$ cat src/rtl/score_keeper_pkg.sv
// Shared scoring types and constants, also used by the text renderer.
// Holds the game-mode encoding, the scoring FSM states and the default point values.
package score_keeper_pkg;

    typedef enum logic [1:0] {
        GAME_MODE_READY   = 2'd0,
        GAME_MODE_PLAYING = 2'd1,
        GAME_MODE_FAIL    = 2'd2,
        GAME_MODE_LOADING = 2'd3
    } game_mode_t;

    typedef enum logic [1:0] {
        ST_IDLE = 2'd0,
        ST_PLAY = 2'd1,
        ST_OVER = 2'd2
    } score_state_t;

    typedef struct packed {
        logic pellet;
        logic power;
        logic ghost;
        logic fright_end;
    } score_evt_t;

    localparam int SCORE_W            = 16;
    localparam int SCORE_MAX_DEF      = 9999;
    localparam int EXTRA_LIFE_AT_DEF  = 5000;
    localparam int PTS_PELLET_DEF     = 10;
    localparam int PTS_POWER_DEF      = 50;
    localparam int PTS_GHOST_BASE_DEF = 200;
    localparam logic [1:0] COMBO_MAX  = 2'd3;

    // Ghost value doubles per combo step; 17 bits so the sum with score cannot wrap.
    function automatic logic [SCORE_W:0] ghost_pts(input logic [SCORE_W:0] base,
                                                   input logic [1:0]       combo);
        return base << combo;
    endfunction

endpackage

$ cat src/rtl/score_keeper_fsm.sv
// Game-phase tracker for the score keeper: decides when events score and when
// the per-game state is cleared.
module score_fsm
    import score_keeper_pkg::*;
(
    input  logic       clk,
    input  logic       rst,
    input  game_mode_t mode,
    output logic       scoring_en,
    output logic       clear
);

    score_state_t state, state_nxt;

    always_ff @(posedge clk or posedge rst) begin
        if (rst) state <= ST_IDLE;
        else     state <= state_nxt;
    end

    always_comb begin
        state_nxt = state;
        if (mode == GAME_MODE_READY) begin
            state_nxt = ST_IDLE;
        end else begin
            case (state)
                ST_IDLE: if (mode == GAME_MODE_PLAYING) state_nxt = ST_PLAY;
                ST_PLAY: begin
                    if (mode == GAME_MODE_FAIL)         state_nxt = ST_OVER;
                    else if (mode == GAME_MODE_LOADING) state_nxt = ST_IDLE;
                end
                ST_OVER: state_nxt = ST_OVER;
                default: state_nxt = ST_IDLE;
            endcase
        end
    end

    // Clear wins over scoring so a READY cycle never leaks points into the new game.
    always_comb begin
        clear      = (mode == GAME_MODE_READY);
        scoring_en = (state == ST_PLAY) && !clear;
    end

endmodule

$ cat src/rtl/score_keeper.sv
// Scoring datapath: per-cycle increment, ghost combo, saturating score,
// session high score and the once-per-game extra-life pulse.
module score_keeper
    import score_keeper_pkg::*;
#(
    parameter int SCORE_MAX      = SCORE_MAX_DEF,
    parameter int EXTRA_LIFE_AT  = EXTRA_LIFE_AT_DEF,
    parameter int PTS_PELLET     = PTS_PELLET_DEF,
    parameter int PTS_POWER      = PTS_POWER_DEF,
    parameter int PTS_GHOST_BASE = PTS_GHOST_BASE_DEF
) (
    input  logic               clk,
    input  logic               rst,
    input  game_mode_t         MODE,
    input  logic               pellet_eaten,
    input  logic               power_eaten,
    input  logic               ghost_eaten,
    input  logic               fright_end,
    output logic [SCORE_W-1:0] score,
    output logic [SCORE_W-1:0] high_score,
    output logic               new_high,
    output logic               extra_life
);

    localparam logic [SCORE_W:0] MAX_W   = (SCORE_W+1)'(SCORE_MAX);
    localparam logic [SCORE_W:0] LIFE_W  = (SCORE_W+1)'(EXTRA_LIFE_AT);
    localparam logic [SCORE_W:0] PEL_W   = (SCORE_W+1)'(PTS_PELLET);
    localparam logic [SCORE_W:0] POW_W   = (SCORE_W+1)'(PTS_POWER);
    localparam logic [SCORE_W:0] GHOST_W = (SCORE_W+1)'(PTS_GHOST_BASE);

    score_evt_t         evt;
    logic               scoring_en, clear;
    logic [1:0]         combo, combo_next;
    logic               life_given, life_hit;
    logic [SCORE_W:0]   inc, sum;
    logic [SCORE_W-1:0] score_next;

    assign evt = '{pellet: pellet_eaten, power: power_eaten,
                   ghost: ghost_eaten, fright_end: fright_end};

    score_fsm u_fsm (
        .clk        (clk),
        .rst        (rst),
        .mode       (MODE),
        .scoring_en (scoring_en),
        .clear      (clear)
    );

    always_comb begin
        inc = '0;
        if (evt.pellet) inc = inc + PEL_W;
        if (evt.power)  inc = inc + POW_W;
        if (evt.ghost)  inc = inc + ghost_pts(GHOST_W, combo);

        sum        = {1'b0, score} + inc;
        score_next = (sum > MAX_W) ? MAX_W[SCORE_W-1:0] : sum[SCORE_W-1:0];

        // A combo reset in the same cycle as a ghost still scores that ghost at the old combo.
        combo_next = combo;
        if (evt.power || evt.fright_end)         combo_next = 2'd0;
        else if (evt.ghost && combo != COMBO_MAX) combo_next = combo + 2'd1;

        life_hit = ({1'b0, score} < LIFE_W) && ({1'b0, score_next} >= LIFE_W) && !life_given;
    end

    always_ff @(posedge clk or posedge rst) begin
        if (rst) begin
            score      <= '0;
            high_score <= '0;
            new_high   <= 1'b0;
            extra_life <= 1'b0;
            combo      <= 2'd0;
            life_given <= 1'b0;
        end else if (clear) begin
            score      <= '0;
            new_high   <= 1'b0;
            extra_life <= 1'b0;
            combo      <= 2'd0;
            life_given <= 1'b0;
        end else begin
            extra_life <= 1'b0;
            if (scoring_en) begin
                score <= score_next;
                combo <= combo_next;
                if (score_next > high_score) begin
                    high_score <= score_next;
                    new_high   <= 1'b1;
                end
                if (life_hit) begin
                    extra_life <= 1'b1;
                    life_given <= 1'b1;
                end
            end
        end
    end

endmodule

$ cat config.mk
export PLATFORM = asap7
export DESIGN_NAME = score_keeper
export DESIGN_NICKNAME = d
export VERILOG_FILES = /design/src/rtl/score_keeper_pkg.sv /design/src/rtl/score_keeper_fsm.sv /design/src/rtl/score_keeper.sv
export SDC_FILE = /design/constraint.sdc
export NUM_CORES = 1
export LEC_CHECK = 0
export BUFFER_PORTS_ARGS = -buffer_cell BUFx2_ASAP7_75t_R
export CAP_MARGIN = 10
export CELL_PAD_IN_SITES_DETAIL_PLACEMENT = 1
export CELL_PAD_IN_SITES_GLOBAL_PLACEMENT = 1
export CORE_MARGIN = 2
export CORE_UTILIZATION = 45
export CORNER = TC
export DETAILED_ROUTE_END_ITERATION = 8
export PLACE_DENSITY_LB_ADDON = 0.08
export SYNTH_ARGS = -nofsm -noshare
export SYNTH_HDL_FRONTEND = slang
export SYNTH_SLANG_ARGS = --single-unit
$ cat constraint.sdc
# times in ps, capacitances in fF
create_clock -name clk -period 1850 [get_ports clk]
set_clock_uncertainty 10 [all_clocks]
set_input_delay 0 -clock clk [delete_from_list [all_inputs] [get_ports clk]]
set_output_delay 0 -clock clk [all_outputs]
set_load 5 [all_outputs]
**Word level (Yosys, flattened, before mapping)**

Index checks and enable logic that the tools add are counted.

- RAM bits: 0
- Output and inout bits: 34
- Memory bits (read-only): 0
- Memories: 0
- Register bits: 39
- Bits in latches: 0

- Bitwise gates (word level): 1
- Mux-type cells: 24
- Shift-type cells: 1
- Reduce and logical (&&, ||, !) cells: 18
- Add/sub/neg operators: 4
- Magnitude comparators: 4
- Multiply operators: 0
- Equal/unequal tests: 8
- Div/mod/pow operators: 0

Operator list:

| cell | number |
|---|---|
| $mux 16 | 3 |
| $mux 17 | 2 |
| $add 16x17->17 | 1 |
| $add 17x17->17 | 1 |
| $add 17x6->17 const B | 1 |
| $gt 17x14->1 const B | 1 |
| $shl 8x2->17 const A | 1 |
| $ge 16x13->1 const B | 1 |
| $gt 16x16->1 | 1 |
| $lt 16x13->1 const B | 1 |
| $mux 2 | 8 |
| $mux 1 | 9 |
| $reduce_and 2->1 | 4 |
| $eq 2x2->1 const B | 3 |
| $pmux 2 s3 | 1 |
| $reduce_bool 2->1 | 3 |
| $eq 2x1->1 const B | 2 |
| $logic_and 1x1->1 | 4 |
| $logic_not 2->1 | 2 |
| $mux 4 | 1 |
| $ne 4x2->1 const B | 1 |
| $ne 3x2->1 const B | 1 |
| $reduce_and 3->1 | 1 |
| $reduce_bool 3->1 | 1 |
| 5 further kinds | 6 |

**Depth between registers and ports, before layout**

Gate-level depths: netlist of run 1.

- Word-level depth: 14
- Depth in mapped cells: 22
- Gate-level depth less buffers: 19

**Cells and area by module**

Synthesis of run 1 repeated with hierarchy kept, for this count alone.

- Cell total of the unflattened synthesis: 382
- Area, all modules: 49.747 µm²

Modules (own cells, without submodules):

| module | sequential area each (µm²) | area each (µm²) | cells an instance | times used |
|---|---|---|---|---|
| score_keeper | 12.510 | 48.143 | 369 | 1 |
| score_fsm | 0.758 | 1.604 | 13 | 1 |

**Worst setup path before layout of run 1**

Ideal clock, no wire load.

- Kind: reg2reg
- Start point: reg combo[0]
- End point: reg high_score[5]
- Cell stages (with the launch flop): 22
- Path buffers: 3
- Data arrival time: 722.2 ps
- Setup time: 21.6 ps
- Path slack: 1096.2 ps
- Cell sequence: DFFASRHQNx1 -> BUFx6f -> AND3x1 -> XNOR2x2 -> INVx1 -> FAx1 -> AND2x2 -> OA211x2 -> AOI211x1 -> OA31x2 -> MAJx2 -> AO221x1 -> BUFx2 -> AOI21x1 -> OR4x2 -> OA211x2 -> OA211x2 -> OA211x2 -> OR3x2 -> NAND3x2 -> BUFx6f -> AO32x2

- Longest elaborated chain between the ends: 8

Ends and longest elaborated chain:

| item | RTL line | source |
|---|---|---|
| from (decl) | score_keeper.sv:33 | `logic [1:0] combo, combo_next;` |
| from (signal assigned) | score_keeper.sv:84 | `combo <= combo_next;` |
| $shl 8x2->17 (*) | score_keeper_pkg.sv:36 | `return base << combo;` |
| $add 17x17->17 (*) | score_keeper.sv:53 | `if (evt.ghost) inc = inc + ghost_pts(GHOST_W, combo);` |
| $mux 17 (*) | score_keeper.sv:53 |  |
| $add 16x17->17 (*) | score_keeper.sv:55 | `sum = {1'b0, score} + inc;` |
| $gt 17x14->1 | score_keeper.sv:56 | `score_next = (sum > MAX_W) ? MAX_W[SCORE_W-1:0] : sum[SCORE_W-1:0];` |
| $mux 16 (*) | score_keeper.sv:56 |  |
| $gt 16x16->1 | score_keeper.sv:85 | `if (score_next > high_score) begin` |
| $reduce_and 3->1 (no source line) | - |  |
| to (signal assigned) | score_keeper.sv:86 | `high_score <= score_next;` |
| to (decl) | score_keeper.sv:20 | `output logic [SCORE_W-1:0] high_score,` |

Mark *: on every way between the ends. The rest lies on a longest branch, timed or not.
A chain may end at the register's enable or synchronous reset.

**Final worst setup path of run 1**

Ends and elaborated chain as after synthesis.

==> results.py, run 1 <==
metrics = {
    "synthesis": {
        "mappedNetlistArea_sq_um": 53.5,
        "netlist_top_cells_area": "DFFASRHQNx1 25%, OA211x2 6.1%, AO21x1 6.1%",
        "synth-main-ff-cell": "DFFASRHQNx1",
        "ys_ff_latch": 35,
        "synth.most_common_cell": "INVx1",
        "synth-async-reset-ratio_pct": 100,
        "avgSynthCellArea_sq_um": 0.124,
        "synth.top_cell.area_share_pct": 24.8,
        "yosysSeqAreaShare_pct": 24.8,
        "netlist_instances": 431,
        "yosysTopAreaCell": "DFFASRHQNx1",
        "synthTopCellsByCount": "48 x INVx1, 37 x AO21x1, 35 x DFFASRHQNx1",
        "yosys_warnings": 1,
        "ys_types": 48,
    },
    "timing": {
        "fin_tns_setup_ps": 0,
        "fin_hold_ws_ps": -0.662,
        "relSlewSlack_pct": 55.0,
        "hold_viol_final": 6,
        "fin_crit_sh_pct": 49.3,
        "setup_viol": 0,
        "tightest_slew_ps": 144,
        "max_freq_ghz": 1.10,
        "maxSlewViolCount": 0,
        "rsz0062_at_grt": "no",
        "setup_ws_ps": 938,
        "period_minus_slack_ps": 912,
    },
    "placement": {
        "hpwlAfterDp_um": 1110,
        "placed_cell_area_sq_um": 57.9,
        "portBuffers": 37,
        "pre_cts_ws_ps": 948,
        "gp_congestion": 0.575,
    },
    "route": {
        "dr.pass1.iters": 3,
        "viasPerCell": 7.96,
        "vias": 4624,
        "wl_m3_um": 748,
        "avgRoutedWirePerCell_um": 2.51,
        "wl_m2_um": 551,
        "drt_iter0_drc": 90,
        "drc": 0,
        "wl_um": 1460,
        "final_antenna_net_count": 0,
        "wl_m4_um": 134,
    },
    "worst_setup_path": {
        "critPathLaunch": "combo[0]",
        "rr_worst_depth": 18,
        "crit_fanout": 17,
        "cpLargestDelayFamily": "compound AO/OA/AOI/OAI gates",
        "worstSetupPathType": "reg -> reg",
        "crit_path_start_kind": "flip-flop",
        "arrival_ps": 941,
        "slowest_delay_ps": 120,
        "cp_num_buf_inv": 1,
        "cp_num_cells": 18,
        "critPathRequiredTime_ps": 1880,
        "cp_cell_sequence": "AND3x1 > XNOR2x2 > INVx1 > FAx1 > NOR2x1 > OA211x2 > AO21x1 > OA31x2 > AO32x1 > OR4x1 > AO211x2 > OR4x2 > OA211x2 > OA211x2 > OA211x2 > OR3x2 > NAND3x2 > AO32x2",
        "worstReg2RegEnd": "high_score[5]",
        "r2r_slack_ps": 938,
        "r2r_start": "combo[0]",
        "slowest_stage": "DFFASRHQNx1",
        "cpMostUsedCell": "OA211x2",
        "cp-endpoint": "high_score[5]",
        "end_kind": "flip-flop",
    },
    "global_routing": {
        "grt_max_degree": 36,
        "grt_pass1_vias": 4244,
        "grt_usage_pct": 7.83,
        "overflow": 0,
        "grt_pass1_wl_um": 2300,
    },
    "die": {
        "rows": 39,
        "die_h_um": 14.9,
        "coreArea_sq_um": 114,
        "ios": 42,
        "die_area_sq_um": 222,
        "die_x_um": 14.9,
        "start_util_pct": 47.0,
    },
    "clocking": {
        "cts.sinks": 35,
        "path_clk_slew_ps": 26,
        "cts_tree": "done",
        "cts_buffer_depth": 2,
        "cts_max_level": 2,
        "clkLatencyLatePin_ps": 58,
        "cts_made_buffers": 5,
        "cts_setup_buffers": 0,
        "cts_root_buf": "BUFx4",
    },
    "final_layout": {
        "syn_to_final_growth_pct": 11.9,
        "multi_input_area_sq_um": 35.7,
        "drive_gt1_share_pct": 36.2,
        "fillers": 846,
        "final-seq-area_sq_um": 13.3,
        "insertedDiodeCount": 0,
        "fin_area_sq_um": 59.8,
        "nets": 512,
    },
    "power": {
        "leakagePower_nw": 46.2,
        "total_power_w": 0.000120,
        "vdd_drop_max_v": 0.000713,
        "cellPowerDensity_nw_per_um2": 2000,
    },
    "hold_path": {
        "hp-class": "in -> async",
    },
    "run_status": {
        "status": "finished with violations",
        "violations": "negative hold slack",
    },
    "flow_run": {
        "max_cap_viol_count": 0,
    },
}
routing by layer:
| layer | up-vias | GRT usage (%) | share of wire (%) |
|---|---|---|---|
| M2 | 2629 | 17.5 | 38 |
| M7 | - | 0 | 0 |
| M5 | 0 | 1.32 | 1.7 |
| M1 | 1671 | - | - |
| M3 | 293 | 16.5 | 51 |
| M6 | 0 | 0 | 0 |
| M4 | 31 | 2.37 | 9.2 |
registers in the layout (all words and copies together), names as in the netlist:
register     cells
high_score      14
combo            2
u_fsm.state      2
extra_life       1
new_high         1
score           14
life_given       1
stage by stage:
step	util [%]	cells	hold WS (ps)
after global placement	50.9	559	15.2
after global routing	52.6	581	1.10
after detailed placement	50.9	559	15.8
after floorplan	-	468	-7.66
final	52.6	581	-0.662
after CTS	52.6	581	0.706
cell usage in the layout (no fill, tap or decap), types with 13 or more instances in the layout:
| cell | instances |
|---|---|
| AND4x1 | 13 |
| XNOR2x2 | 14 |
| TIEHIx1 | 35 |
| OA21x2 | 19 |
| DFFASRHQNx1 | 35 |
| OR4x1 | 13 |
| AND3x1 | 32 |
| NAND2x1 | 17 |
| NOR2x1 | 14 |
| OR3x1 | 16 |
| AND2x2 | 22 |
| OA211x2 | 28 |
| BUFx2 | 51 |
| AO21x1 | 37 |
| INVx1 | 48 |
repair_timing:
item	4_1_cts	5_1_grt
gates resized for setup	0	0
hold buffers	14	0
endpoints found under the hold margin	46	0
worst min-delay path, cell delays in order:
cell   delay, ps
BUFx2         15
BUFx2         17
BUFx2         17
INVx1          7
BUFx3         49
report_power, final:
group	leakage, nW	switching, W	internal (W)
clock	1.22	0.00000884	0.00000918
combinational	39.2	0.0000418	0.0000351
sequential	5.80	0.00000482	0.0000200
total	46.2	0.0000555	0.0000643
worst min-delay path by stage:
stage	slack, ps	endpoint	startpoint	depth (start not counted)
detailed placement	16	u_fsm.state[0]	MODE[0]	2
global placement	15	u_fsm.state[0]	MODE[0]	2
floorplan	-8	u_fsm.state[0]	MODE[0]	1
global route	1	u_fsm.state[0]	MODE[0]	5
CTS	0.7	u_fsm.state[0]	MODE[0]	5
finish	-0.7	high_score[2]	rst	5
area by class of cell:
cell class                 instances  area share [%]
multi-input combinational        320            59.6
clock inverter                     1           0.122
sequential                        35            22.2
tie                               39            2.85
clock buffer                       7            1.49
inverter                          49            3.61
timing repair buffer              52            6.36
tap                               78            3.80
logic make-up after synthesis:
kind of cell	Yosys count	synth area share [%]
other	2	0.164
and+or+nand+nor	155	28.2
adders and majority gates	10	2.73
DFF	35	24.8
AOI/OAI and AO/OA	136	30.1
xor gates and xnor gates	19	5.72
buffers and inverters	74	8.37
Power figures use the tool's default switching activity.
==> inputs of run 2 (changes only) <==
--- a/config.mk
+++ b/config.mk
@@ -10,7 +10,7 @@
 export CELL_PAD_IN_SITES_DETAIL_PLACEMENT = 1
 export CELL_PAD_IN_SITES_GLOBAL_PLACEMENT = 1
 export CORE_MARGIN = 2
-export CORE_UTILIZATION = 45
+export CORE_UTILIZATION = 43
 export CORNER = TC
 export DETAILED_ROUTE_END_ITERATION = 8
 export PLACE_DENSITY_LB_ADDON = 0.08
==> constraint.sdc (replaced) <==
# times in ps, capacitances in fF
create_clock -name clk -period 794 [get_ports clk]
set_clock_uncertainty 10 [all_clocks]
set_input_delay 0 -clock clk [delete_from_list [all_inputs] [get_ports clk]]
set_output_delay 0 -clock clk [all_outputs]
set_load 5 [all_outputs]
==> run 2 against run 1 <==
Compared with the run above:
- the run now ends clean
- critical path depth rose by 1
- combinational power rose by 140%
- clock power rose by 110%
- design area rose by 2.4%
- count of clock-buffer cells in the layout fell by 1
- via count fell by 0.76%
- non-clock buffer count rose by 15
==> results.py, run 2 (synthesis gave the netlist of run 1 again) <==
metrics = {
    "run_status": {
        "status": "complete, no violations",
    },
    "route": {
        "wl_m3_um": 742,
        "wl_m4_um": 109,
        "wl_m2_um": 553,
        "avgRoutedWirePerCell_um": 2.38,
        "drt_iter0_drc": 116,
        "wl_um": 1430,
        "vias": 4589,
        "drc": 0,
        "dr.pass1.iters": 4,
        "viasPerCell": 7.66,
        "final_antenna_net_count": 0,
        "highest_layer": "M5",
    },
    "placement": {
        "portBuffers": 37,
        "gp_congestion": 0.553,
        "pre_cts_ws_ps": 5.48,
        "placed_cell_area_sq_um": 58.4,
        "hpwlAfterDp_um": 1100,
    },
    "power": {
        "cellPowerDensity_nw_per_um2": 4500,
        "leakagePower_nw": 48.9,
        "vdd_drop_max_v": 0.00181,
        "total_power_w": 0.000276,
    },
    "timing": {
        "maxSlewViolCount": 0,
        "setup_viol": 0,
        "setup_ws_ps": 27.9,
        "max_freq_ghz": 1.31,
        "hold_viol_final": 0,
        "period_minus_slack_ps": 766,
        "relSlewSlack_pct": 53.0,
        "tightest_slew_ps": 150,
        "fin_crit_sh_pct": 96.5,
        "fin_tns_setup_ps": 0,
    },
    "final_layout": {
        "drive_gt1_share_pct": 38.0,
        "layout_common_cells": "51 x BUFx2, 48 x INVx1, 37 x AO21x1",
        "fin_area_sq_um": 61.3,
        "largest_registers": "high_score (14), score (14)",
        "fillers": 899,
        "nets": 528,
        "syn_to_final_growth_pct": 14.6,
        "mostFrequentLayoutCell": "BUFx2",
        "insertedDiodeCount": 0,
    },
    "global_routing": {
        "grt_max_degree": 36,
        "grt_usage_pct": 7.24,
        "grt_pass1_vias": 4170,
        "grt_pass1_wl_um": 2200,
        "overflow": 0,
    },
    "clocking": {
        "path_clk_slew_ps": 27,
        "cts_tree": "done",
        "cts.sinks": 35,
        "cts_root_buf": "BUFx4",
        "clkLatencyLatePin_ps": 57,
        "cts_max_level": 2,
        "cts_buffer_depth": 2,
        "cts_made_buffers": 5,
        "cts_resized": 0,
    },
    "worst_setup_path": {
        "worstSetupPathType": "reg -> reg",
        "crit_fanout": 17,
        "slowest_delay_ps": 73,
        "end_kind": "flip-flop",
        "arrival_ps": 797,
        "slowest_stage": "OR4x2",
        "cp_cell_sequence": "FAx1 > NAND2x1 > INVx1 > FAx1 > AND2x2 > OA211x2 > AOI211x1 > OA31x2 > MAJx2 > AO221x1 > AND3x1 > OR4x2 > BUFx3 > NAND2x1 > OA21x2 > OR4x1 > OR4x2 > NAND3x1 > AO32x1",
        "crit_path_start_kind": "flip-flop",
        "critPathRequiredTime_ps": 825,
    },
    "die": {
        "die_x_um": 15.2,
        "rows": 40,
        "die_area_sq_um": 230,
        "ios": 42,
        "start_util_pct": 44.7,
        "coreArea_sq_um": 120,
        "die_h_um": 15.2,
    },
    "hold_path": {
        "hp-class": "in -> async",
    },
    "flow_run": {
        "max_cap_viol_count": 0,
    },
}
==> run 2: cell count changes in the layout (fill, tap and decap cells not counted), sizes merged <==
| cell | delta |
|---|---|
| BUF | +14 |
| NAND3 | +1 |
| INV | +1 |
==> run 2: per-stage QoR <==
step | util (%) | hold slack (ps) | std cells
floorplan | - | -7.66 | 468
global placement | 48.9 | 14.9 | 567
detailed placement | 48.9 | 15.7 | 567
CTS | 50.5 | 0.837 | 589
global route | 51.3 | 1.87 | 599
finish | 51.3 | 0.886 | 599
==> run 2: timing repair <==
item / CTS / global route
setup buffers: 0 / 9
hold buffers: 14 / 0
setup endpoints to repair: 0 / 7
endpoints found under the hold margin: 47 / 0
==> run 2: area by class of cell <==
| class | instances | area (sq um) | share of cell area [%] |
|---|---|---|---|
| Tap cell | 80 | 2.33 | 3.81 |
| Clock inverter | 2 | 0.190 | 0.309 |
| Multi-Input combinational cell | 321 | 35.8 | 58.5 |
| Inverter | 49 | 2.16 | 3.52 |
| Clock buffer | 6 | 0.685 | 1.12 |
| Sequential cell | 35 | 13.3 | 21.7 |
| Timing Repair Buffer | 67 | 5.12 | 8.35 |
| Tie cell | 39 | 1.71 | 2.78 |
==> run 2: final timing paths <==
check / startpoint / endpoint / slack [ps] / cells after the start
max: score[1] / high_score[6] / 28 / 19
min: rst / high_score[2] / 0.9 / 5
max reg2reg: score[1] / high_score[6] / 28 / 19
min reg2reg: high_score[0] / high_score[0] / 48 / 1
max in group asynchronous: rst / score[8] / 738 / 5
min in group clk: power_eaten / combo[0] / 2 / 5
==> run 2: critical path: cells and delay by family (launching register included) <==
kind	cells	cell delay, ps
simple gates	8	301
compound gates	6	215
fa+ha+maj	3	100
flops	1	71
buf+inv	2	46
==> run 2: per-layer routing <==
layer	vias up	global-route usage, %
M1	1705	-
M2	2625	16.3
M3	231	15.6
M4	28	2.10
M5	0	0.874
M6	0	0
M7	-	0
==> run 2: where the power goes <==
group,internal [W],switching [W],total [W],leakage (nW)
Sequential,0.0000466,0.00000875,0.0000554,5.80
Clock,0.0000171,0.0000212,0.0000382,1.07
Combinational,0.0000830,0.0000991,0.000182,42.0
==> inputs of run 3 (changes only) <==
--- a/config.mk
+++ b/config.mk
@@ -10,8 +10,9 @@
 export CELL_PAD_IN_SITES_DETAIL_PLACEMENT = 1
 export CELL_PAD_IN_SITES_GLOBAL_PLACEMENT = 1
 export CORE_MARGIN = 2
-export CORE_UTILIZATION = 43
+export CORE_UTILIZATION = 44
 export CORNER = TC
+export CTS_BUF_LIST = BUFx4_ASAP7_75t_R
 export DETAILED_ROUTE_END_ITERATION = 8
 export PLACE_DENSITY_LB_ADDON = 0.08
 export SYNTH_ARGS = -nofsm -noshare
==> run 3 against run 2 <==
Compared with the run above:
- maximum frequency is 0.67% lower
- sequential power barely moved
- largest power group unchanged
- routed wire length increased by 1.3%
- largest cell class unchanged
- sequential cell count unchanged
- via count is 0.83% higher
- design area barely moved
- critical endpoint is now high_score[10]
- die area shrank 1.7%
- final cell count unchanged
- hold slack improved by 2.1 ps
==> results.py, run 3 (synthesis gave the netlist of run 1 again) <==
metrics = {
    "global_routing": {
        "m2_usage_pct": 16.4,
        "top_usage_layer": "M2",
        "grt_pass1_vias": 4231,
        "grt_max_degree": 36,
        "grt_pass1_wl_um": 2230,
        "grt_use_m3_pct": 16.2,
        "overflow": 0,
        "grt_usage_pct": 7.39,
        "m4_usage_pct": 1.98,
    },
    "timing": {
        "hold_viol_final": 0,
        "period_minus_slack_ps": 771,
        "fin_crit_sh_pct": 97.1,
        "max_freq_ghz": 1.30,
        "setup_viol": 0,
        "tightest_slew_ps": 154,
        "relSlewSlack_pct": 51.8,
        "rsz0062_at_grt": "no",
        "fin_tns_setup_ps": 0,
        "maxSlewViolCount": 0,
    },
    "worst_setup_path": {
        "r2r_slack_ps": 23,
        "rr_worst_depth": 19,
        "arrival_ps": 800,
        "r2r_start": "score[1]",
        "worstReg2RegEnd": "high_score[10]",
        "crit_path_start_kind": "flip-flop",
        "cpMostUsedCell": "OA211x2",
        "cpLargestDelayFamily": "compound AO/OA/AOI/OAI gates",
        "cp_cell_sequence": "FAx1 > NAND2x1 > INVx1 > FAx1 > NOR2x1 > OA211x2 > AO21x1 > OA31x2 > AO32x1 > OR4x1 > AO211x2 > OR4x2 > OA211x2 > OA211x2 > OA211x2 > OR3x2 > BUFx4f > AND5x1 > AOI21x1",
        "slowest_delay_ps": 69,
        "end_kind": "flip-flop",
        "cp_num_buf_inv": 2,
        "slowest_stage": "DFFASRHQNx1",
        "critPathRequiredTime_ps": 823,
        "crit_fanout": 15,
        "worstSetupPathType": "reg -> reg",
    },
    "die": {
        "coreArea_sq_um": 118,
        "ios": 42,
        "rows": 40,
        "die_x_um": 15.0,
        "die_area_sq_um": 226,
        "start_util_pct": 45.2,
        "die_h_um": 15.0,
    },
    "route": {
        "wl_um": 1450,
        "dr.pass1.iters": 4,
        "vias": 4627,
        "avgRoutedWirePerCell_um": 2.41,
        "final_antenna_net_count": 0,
        "drt_iter0_drc": 129,
        "drc": 0,
        "viasPerCell": 7.72,
    },
    "final_layout": {
        "insertedDiodeCount": 0,
        "fillers": 905,
        "largest_registers": "high_score (14), score (14)",
        "nets": 528,
        "drive_gt1_share_pct": 38.0,
        "syn_to_final_growth_pct": 14.4,
        "layout_common_cells": "51 x BUFx2, 48 x INVx1, 37 x AO21x1",
        "mostFrequentLayoutCell": "BUFx2",
    },
    "clocking": {
        "cts_tree": "done",
        "clkLatencyLatePin_ps": 56,
        "cts.sinks": 35,
        "cts_made_buffers": 5,
        "cts_root_buf": "BUFx4",
        "cts_buffer_depth": 2,
        "cts_max_level": 2,
        "path_clk_slew_ps": 23,
    },
    "placement": {
        "portBuffers": 37,
        "gp_congestion": 0.557,
        "hpwlAfterDp_um": 1110,
    },
    "run_status": {
        "status": "complete, no violations",
    },
    "hold_path": {
        "hp-class": "in -> async",
    },
    "power": {
        "vdd_drop_max_v": 0.00164,
        "total_power_w": 0.000273,
        "leakagePower_nw": 48.6,
        "cellPowerDensity_nw_per_um2": 4470,
    },
    "flow_run": {
        "max_cap_viol_count": 0,
    },
}
-- run 3: layer usage --
layer | routed length [um] | vias to the layer above
M1 | - | 1707
M5 | 23 | 0
M2 | 538 | 2631
M4 | 129 | 35
M7 | 0 | -
M6 | 0 | 0
M3 | 754 | 254
-- run 3: per-stage QoR --
step	hold WS, ps	setup slack [ps]	instances	utilization (%)	instance area (sq um)
floorplan	-7.66	40.2	468	-	55.1
global placement	15.1	8.18	567	49.4	58.4
detailed placement	16.7	-7.19	567	49.4	58.4
CTS	2.06	12.4	592	51.1	60.5
global route	3.99	0.775	599	51.7	61.2
finish	2.98	22.8	599	51.7	61.2
-- run 3: layout make-up --
type                            instances  area [sq um]  area share (%)
Multi-Input combinational cell        322          35.9            58.7
Clock inverter                          2         0.146           0.238
Tap cell                               80          2.33            3.81
Timing Repair Buffer                   66          5.06            8.26
Sequential cell                        35          13.3            21.7
Clock buffer                            6         0.612            1.00
Inverter                               49          2.16            3.52
Tie cell                               39          1.71            2.79
-- run 3: worst reg2reg max path, stage by stage (launching register included) --
cell	delay (ps)
DFFASRHQNx1	69
FAx1	31
NAND2x1	25
INVx1	18
FAx1	46
NOR2x1	19
OA211x2	40
AO21x1	25
OA31x2	33
AO32x1	39
OR4x1	55
AO211x2	36
OR4x2	60
OA211x2	46
OA211x2	37
OA211x2	40
OR3x2	44
BUFx4f	35
AND5x1	36
AOI21x1	13
-- run 3: how the worst max path moves through the flow --
| stage | end | slack, ps | cells past startpoint | from |
|---|---|---|---|---|
| 6_report | high_score[10] | 23 | 19 | score[1] |
| 4_1_cts | high_score[10] | 12 | 19 | score[1] |
| 2_1_floorplan | high_score[5] | 40 | 21 | combo[0] |
| 5_1_grt | high_score[10] | 0.8 | 19 | score[1] |
| 3_5_place_dp | high_score[4] | -7 | 18 | combo[1] |
| 3_3_place_gp | high_score[5] | 8 | 18 | score[1] |
-- run 3: what timing repair did --
action | CTS | global route
hold endpoints to repair | 46 | 0
gates cloned | 0 | 2
setup endpoints to repair | 6 | 14
setup buffers | 3 | 5
gates resized for setup | 0 | 2
pin swaps | 1 | 5
hold buffers | 14 | 0
-- run 3: report_power, final --
group,total [W],internal (W),switching [W]
registers,0.0000555,0.0000466,0.00000882
logic,0.000184,0.0000836,0.000101
clock network,0.0000337,0.0000146,0.0000191
total,0.000273,0.000145,0.000128
